**config.mk**
```make
export PLATFORM = asap7
export DESIGN_NAME = sobel_stream_bridge
export DESIGN_NICKNAME = d
export VERILOG_FILES = /design/src/rtl/sobel_stream_bridge.sv
export SDC_FILE = /design/constraint.sdc
export NUM_CORES = 2
export LEC_CHECK = 0
export ABC_AREA = 1
export BUFFER_PORTS_ARGS = -buffer_cell BUFx3_ASAP7_75t_R
export CAP_MARGIN = 0
export CORE_MARGIN = 2.5
export CORE_UTILIZATION = 39
export CORNER = TC
export DETAILED_ROUTE_END_ITERATION = 7
export PLACE_DENSITY = 0.6
export SLEW_MARGIN = 15
export SYNTH_ARGS = -nofsm -noshare
export SYNTH_HDL_FRONTEND = slang
export SYNTH_MEMORY_MAX_BITS = 65536
export SYNTH_SLANG_ARGS = --single-unit
```
**constraint.sdc**
```tcl
# times in ps, capacitances in fF
create_clock -name clk -period 850 [get_ports clk]
set_clock_uncertainty 5 [all_clocks]
set_input_delay 170 -clock clk [delete_from_list [all_inputs] [get_ports clk]]
set_output_delay 170 -clock clk [all_outputs]
set_load 10 [all_outputs]
```
**src/rtl/sobel_stream_bridge.sv**
```systemverilog
// sobel_stream_bridge
//   Bridges an AXI4-Stream pixel source/sink to a fixed-latency, stall-driven
//   Sobel pipeline. Input beats are fed while output credit allows, the pipe
//   is flushed with zero beats at end of frame, warm-up results are dropped
//   by a keep-tag shifter and kept results are buffered in a FWFT FIFO that
//   feeds the AXI4-Stream master. The pipe is reset for one cycle between
//   frames so its internal row/column counters realign.
//
// Ports
//   clk, aresetn             clock, synchronous active-low reset
//   s_axis_t{data,valid,ready,last}  pixel input (tlast is only checked)
//   pipe_data, pipe_stall    beat and hold to the pipeline
//   pipe_aresetn             pipeline reset, active-low
//   pipe_out                 pipeline result
//   m_axis_t{data,valid,ready,last}  result output, tlast on beat N-1
//   frame_busy               first accepted beat .. tlast handshake
//   tlast_err                sticky input framing error
module sobel_stream_bridge #(
  parameter int unsigned PIXELS_PER_BEAT = 16,
  parameter int unsigned DATA_WIDTH      = 8 * PIXELS_PER_BEAT,
  parameter int unsigned IMAGE_DIM       = 512,
  parameter int unsigned PIPE_LATENCY    = 24,
  parameter int unsigned SKIP_BEATS      = IMAGE_DIM / PIXELS_PER_BEAT,
  parameter int unsigned FIFO_DEPTH      = 32
) (
  input  logic                  clk,
  input  logic                  aresetn,
  input  logic [DATA_WIDTH-1:0] s_axis_tdata,
  input  logic                  s_axis_tvalid,
  output logic                  s_axis_tready,
  input  logic                  s_axis_tlast,
  output logic [DATA_WIDTH-1:0] pipe_data,
  output logic                  pipe_stall,
  output logic                  pipe_aresetn,
  input  logic [DATA_WIDTH-1:0] pipe_out,
  output logic [DATA_WIDTH-1:0] m_axis_tdata,
  output logic                  m_axis_tvalid,
  input  logic                  m_axis_tready,
  output logic                  m_axis_tlast,
  output logic                  frame_busy,
  output logic                  tlast_err
);

  localparam int unsigned N    = IMAGE_DIM * IMAGE_DIM / PIXELS_PER_BEAT;
  localparam int unsigned F    = SKIP_BEATS + PIPE_LATENCY;
  localparam int unsigned EW   = $clog2(N + F + 1);
  localparam int unsigned OW   = $clog2(N + 1);
  localparam int unsigned IW   = $clog2(PIPE_LATENCY + 1);
  localparam int unsigned PW   = $clog2(FIFO_DEPTH);
  localparam int unsigned CNTW = PW + 1;
  localparam int unsigned CW   = $clog2(FIFO_DEPTH + PIPE_LATENCY + 1);

  typedef enum logic [1:0] {FEED, FLUSH, DRAIN, RESTART} state_t;

  state_t                  state_q, state_d;
  logic [EW-1:0]           e_q;          // enabled-cycle index within frame
  logic [OW-1:0]           out_cnt_q;    // kept results pushed this frame
  logic [PIPE_LATENCY-1:0] tag_q;        // keep tags travelling with the pipe
  logic [IW-1:0]           inflight_q;   // number of set bits in tag_q
  logic                    frame_busy_q;
  logic                    tlast_err_q;

  logic [DATA_WIDTH:0]     mem_q [FIFO_DEPTH];
  logic [PW-1:0]           wr_q, rd_q;
  logic [CNTW-1:0]         count_q;

  logic en, credit_ok, tag_in, tail, push, pop, head_last, feed_acc;

  // Credit reserves a FIFO slot for every kept beat still inside the pipe,
  // so a push can never find the FIFO full.
  assign credit_ok = (CW'(count_q) + CW'(inflight_q)) < CW'(FIFO_DEPTH);
  assign tag_in    = (e_q >= EW'(SKIP_BEATS)) && (e_q < EW'(SKIP_BEATS + N));
  assign tail      = tag_q[PIPE_LATENCY-1];
  assign push      = en & tail;
  assign head_last = mem_q[rd_q][DATA_WIDTH];
  assign pop       = m_axis_tvalid & m_axis_tready;
  assign feed_acc  = (state_q == FEED) & s_axis_tvalid & s_axis_tready;

  always_comb begin
    state_d       = state_q;
    en            = 1'b0;
    s_axis_tready = 1'b0;
    pipe_data     = '0;
    case (state_q)
      FEED: begin
        s_axis_tready = credit_ok;
        pipe_data     = s_axis_tdata;
        en            = s_axis_tvalid & credit_ok;
        if (en && (e_q == EW'(N - 1))) state_d = FLUSH;
      end
      FLUSH: begin
        en = credit_ok;
        if (en && (e_q == EW'(N + F - 1))) state_d = DRAIN;
      end
      DRAIN: begin
        if (pop && head_last) state_d = RESTART;
      end
      RESTART: state_d = FEED;
      default: state_d = RESTART;
    endcase
  end

  assign pipe_stall   = ~en;
  assign pipe_aresetn = aresetn & (state_q != RESTART);

  always_ff @(posedge clk) begin
    if (!aresetn) state_q <= RESTART;
    else          state_q <= state_d;
  end

  always_ff @(posedge clk) begin
    if (!aresetn || (state_q == RESTART)) begin
      e_q        <= '0;
      out_cnt_q  <= '0;
      tag_q      <= '0;
      inflight_q <= '0;
    end else if (en) begin
      e_q        <= e_q + EW'(1);
      tag_q      <= (tag_q << 1) | PIPE_LATENCY'(tag_in);
      inflight_q <= inflight_q + IW'(tag_in) - IW'(tail);
      out_cnt_q  <= out_cnt_q + OW'(tail);
    end
  end

  always_ff @(posedge clk) begin
    if (!aresetn) begin
      frame_busy_q <= 1'b0;
      tlast_err_q  <= 1'b0;
    end else begin
      if (feed_acc) frame_busy_q <= 1'b1;
      else if (pop && m_axis_tlast) frame_busy_q <= 1'b0;
      // In FEED the enabled-cycle index equals the accepted-beat count.
      if (feed_acc && (s_axis_tlast != (e_q == EW'(N - 1)))) tlast_err_q <= 1'b1;
    end
  end

  assign frame_busy = frame_busy_q;
  assign tlast_err  = tlast_err_q;

  always_ff @(posedge clk) begin
    if (push) mem_q[wr_q] <= {(out_cnt_q == OW'(N - 1)), pipe_out};
  end

  always_ff @(posedge clk) begin
    if (!aresetn) begin
      wr_q    <= '0;
      rd_q    <= '0;
      count_q <= '0;
    end else begin
      if (push) wr_q <= wr_q + PW'(1);
      if (pop)  rd_q <= rd_q + PW'(1);
      count_q <= count_q + CNTW'(push) - CNTW'(pop);
    end
  end

  assign m_axis_tvalid = (count_q != '0);
  assign m_axis_tdata  = mem_q[rd_q][DATA_WIDTH-1:0];
  assign m_axis_tlast  = m_axis_tvalid & head_last;

endmodule

```
Word level (Yosys, flattened, before mapping)
Memories as Yosys holds them, arrays and structs flattened. A register that Yosys moved wholly into a read port is not among the register bits. Cells that the tools add are included.

Register bits: 79. Memories: 1. Output and inout port bits: 263. RAM bits: 4128.

Memory list: mem_q (depth 32, bits a word 129, rd ports 1, clocked after Yosys merged registers in 1, wr ports 1, line 63) `logic [DATA_WIDTH:0] mem_q [FIFO_DEPTH];`.

Order comparisons: 3. Bitwise logic cells: 9. Reductions and logical operators: 12. Add/subtract/negate cells: 9. Eq/ne operators: 11. Muxes and demuxes: 13.

Operators by type and width (count): 128-bit two-way mux (1); 15-bit by 14-bit equality test with 1-bit output (second input constant) (2); 24-bit by 1-bit bitwise OR with 24-bit output (1); 15-bit by 1-bit adder with 15-bit output (1); 15-bit by 1-bit adder with 15-bit output (second input constant) (1); 15-bit equality test (second input constant) (1); 15-bit by 6-bit greater-or-equal comparator with 1-bit output (second input constant) (1); 15-bit < comparator (second input constant) (1); 5-bit by 1-bit adder with 5-bit output (second input constant) (2); 5-bit two-way mux (2); 2-bit one-hot mux with 4 select lines (1); 1-bit bitwise AND (7); 6-bit by 1-bit adder with 6-bit output (1); 6-bit by 5-bit adder with 6-bit output (1); 1-bit logical AND (6); 6-bit < comparator (second input constant) (1); 2-bit two-way mux (3); 2-bit != test (second input constant) (3); 6-bit nonzero test (1); 6-bit by 1-bit subtractor with 6-bit output (1); 5-bit by 1-bit adder with 5-bit output (1); 1-bit two-way mux (5); 5-bit by 1-bit subtractor with 5-bit output (1); 2-bit equality test (second input constant) (2); other kinds (10) (10).

Depth between registers and ports, before layout
Depth in word-level cells: 7. Depth in mapped cells: 14. Depth with buffers taken out: 13.

Least setup slack after synthesis
OpenSTA, ideal clock, no wires.

Path kind: register to output. Start: register (tool-made name). End: output m_axis_tdata[107]. Buffers on the path: 4. Slack: 332.0 ps. Data required time: 675.0 ps. Cell stages (with the launch flop): 10. Arrival: 343.0 ps. Cell sequence: DFFHQNx1 > INVx1 > BUFx2 > BUFx2 > BUFx2 > BUFx2 > AO21x1 > AO32x1 > OA21x2 > AOI21x1.

RTL lines: end, declared (line 36) `output logic [DATA_WIDTH-1:0] m_axis_tdata,`.

==> metrics <==
post-DP HPWL 41.33 mm; Std-Cell Rows 309; post-synth top area cell DFFHQNx1; core area 6979 um2; Synth Cell Area 2733 um2; via/cell ratio 8.610; Placement Setup Slack 160.8 ps; largest net degree at the start of global routing 136; ratio of cells with drive above 1 in the final layout 8.226%; P per Cell Area 5526 nW/um2; final net count 20720; Synth Register Bits 4212; drt total wl 71.85 mm; Distinct cells, synth 34; Core Util, Final 40.44%; wire length on M2 30.38 mm; CP endpoint kind output pin; WL M4 6.451 mm; asr flop ratio synth 0%; worst-path maximum fanout 120; sequential fraction of the synthesis area 44.95%; LEAKAGE 2848 nW; synth top area cells DFFHQNx1 45%, AO21x1 32%, NOR2x1 13%; vias in the first global route 160500; DRC Markers 0; Total Routing Usage GR 10.37%; Comb pwr share 25.7%; CTS Sinks 4212; io pins 524; Clk pwr share 34.1%; Hold WC Path Type reg -> reg; crit path kind reg -> out; H-Tree Depth 4; WL/cell 3.307 um; number of I/O port buffers 523; syn avg cell area 0.1282 um2; failing checks max-slew violations, negative setup slack; max_cap viols 0; status finished with violations; GRT overflow 0; Sw Ratio 29.02%; Arrival @ worst endpoint 683 ps; Inserted Clock Buffers 225; final hold viol count 0; Slew headroom -21.54%; final worst path period share 101.0%; Reg power frac 40.2%; M3 WL 33.34 mm; first-pass GRT wire length 102.1 mm; post-synthesis cell count 21310; clk root buf BUFx16f; Int Power 11.07 mW; drt pass-1 iters 5; crit path time final 858.5 ps; Commonest cells post-synth 9941 x AO21x1, 4212 x DFFHQNx1, 4191 x NOR2x1; Worst Tran Pin Value 388.9 ps; Die H 88.71 um; area delta synth->final 3.275%; die area 7869 um2; synthesis warning total 1; most frequent cell after synthesis AO21x1; Post-Syn Nets 21570; Max clock buf depth 4; DIE WIDTH 88.71 um; Yosys top cell area share 44.95%; Worst Setup Start Kind register; clock slew at reported path FFs 17 ps; IR drop worst, VDD 0.002808 V; Post-Layout Cell Count 21730; WHS 46.57 ps; Inst Count DP 21280; Diodes inserted 0; CP required 675 ps; final setup fails 7; CTS tree built; GPL Wtd Cong 0.5586; Final Slew Violations 85; fmax 1165 MHz; setup ws final -8.464 ps; Worst-Skew Late Latency 138 ps; Synth Flop Type DFFHQNx1; sw power 4.525 mW; via count 187000; Starting DRT DRC Count 4710; hold-fix buffers at CTS 0; initial cell density of the core 39.16%; Detail Route Antenna Nets 0
[area by class of cell]
cell class / count / area (um2)
Clock buffer: 371 / 121.2
Clock inverter: 42 / 6.036
Fill cell: 32630 / 4156
Inverter: 74 / 3.718
Multi-Input combinational cell: 14800 / 1303
Sequential cell: 4212 / 1228
Tap cell: 1084 / 31.61
Timing Repair Buffer: 1143 / 128.2
[final timing paths]
path                   start               end  slack [ps]  cells after the start
setup / recovery    register  m_axis_tdata[66]          -8                     10
hold / removal     tag_q[16]         tag_q[16]          47                      1
setup reg to reg  state_q[1]     mem_q[20][36]         208                     10
hold reg to reg    tag_q[16]         tag_q[16]          47                      1
[metrics by stage]
stage | cell area, um2 | total power [mW] | TNS [ps]
2_1_floorplan | 2733 | 9.782 | 0
3_3_place_gp | 2683 | 10.45 | 0
3_5_place_dp | 2684 | 10.45 | 0
4_1_cts | 2811 | 15.62 | -0.7558
5_1_grt | 2822 | 15.97 | -102.4
6_report | 2822 | 15.59 | -37.45
[worst max-delay path: stages (launching register included)]
cell,delay [ps]
DFFHQNx3,82
BUFx3,31
BUFx10,35
BUFx10,55
AO21x1,63
AO21x1,24
AO21x1,21
AO21x1,22
AO21x1,24
NAND2x1,12
BUFx3,30
[cell families (layout without fill, tap and decap cells)]
kind of cell	after synthesis	count (layout)	share of synthesized area [%]
DFF	4212	4212	44.95
and+or+nand+nor	4663	4663	15.01
buffers and inverters	2297	1630	7.375
adders and majority gates	2	2	0.01494
AOI/OAI and AO/OA	10130	10130	32.60
xor gates and xnor gates	9	9	0.05282
[per-layer routing]
layer / track usage, % / part of all wire, % / vias to the layer above
M1: - / - / 70540
M2: 26.32 / 42 / 105800
M3: 20.66 / 46 / 10020
M4: 1.761 / 9.0 / 677
M5: 1.620 / 2.3 / 0
M6: 0 / 0 / 0
M7: 0 / 0 / -
[repair_timing]
action,CTS,global route
setup buffers,0,8
gates resized for setup,5,28
gates cloned,0,3
pin swaps,0,5
setup endpoints to repair,69,73
[flip-flops by register name, indices dropped and copies added (netlist names), named ones only]
name	cells
inflight_q	5
e_q	15
tag_q	24
rd_q	5
state_q	2
tlast_err	1
mem_q	4128
out_cnt_q	15
wr_q	5
frame_busy	1
count_q	6
[cell usage in the layout (no fill, tap or decap), types with 3 or more instances in the layout]
cell	count
AND4x1	4
DFFHQNx1	4205
INVx3	25
AND2x2	44
DFFHQNx3	7
BUFx4f	55
OA211x2	12
AOI21x1	85
NOR3x1	6
XNOR2x2	3
NOR2x1	4191
INVx5	3
BUFx24	250
BUFx16f	20
OA21x2	44
NOR2x2	16
CKINVDCx20	3
NAND3x1	5
INVx6	4
XOR2x2	6
AND3x1	189
AND5x1	5
INVx8	5
BUFx2	33
AO32x1	13
INVx4	3
AO21x1	9941
NAND2x1	167
BUFx3	858
OR3x2	4
OAI21x1	17
OAI22x1	9
BUFx10	99
INVx1	69
OR3x1	27
BUFx12f	6
BUFx6f	191
OR4x1	4
[power groups by stage]
stage	clock (mW)	sequential, mW	combinational, mW
floorplan	0	6.44	3.34
global placement	0	6.47	3.98
detailed placement	0	6.47	3.98
CTS	5.36	6.28	3.99
global route	5.52	6.26	4.19
finish	5.32	6.26	4.01
No activity file was read; power rests on OpenSTA's default activity.
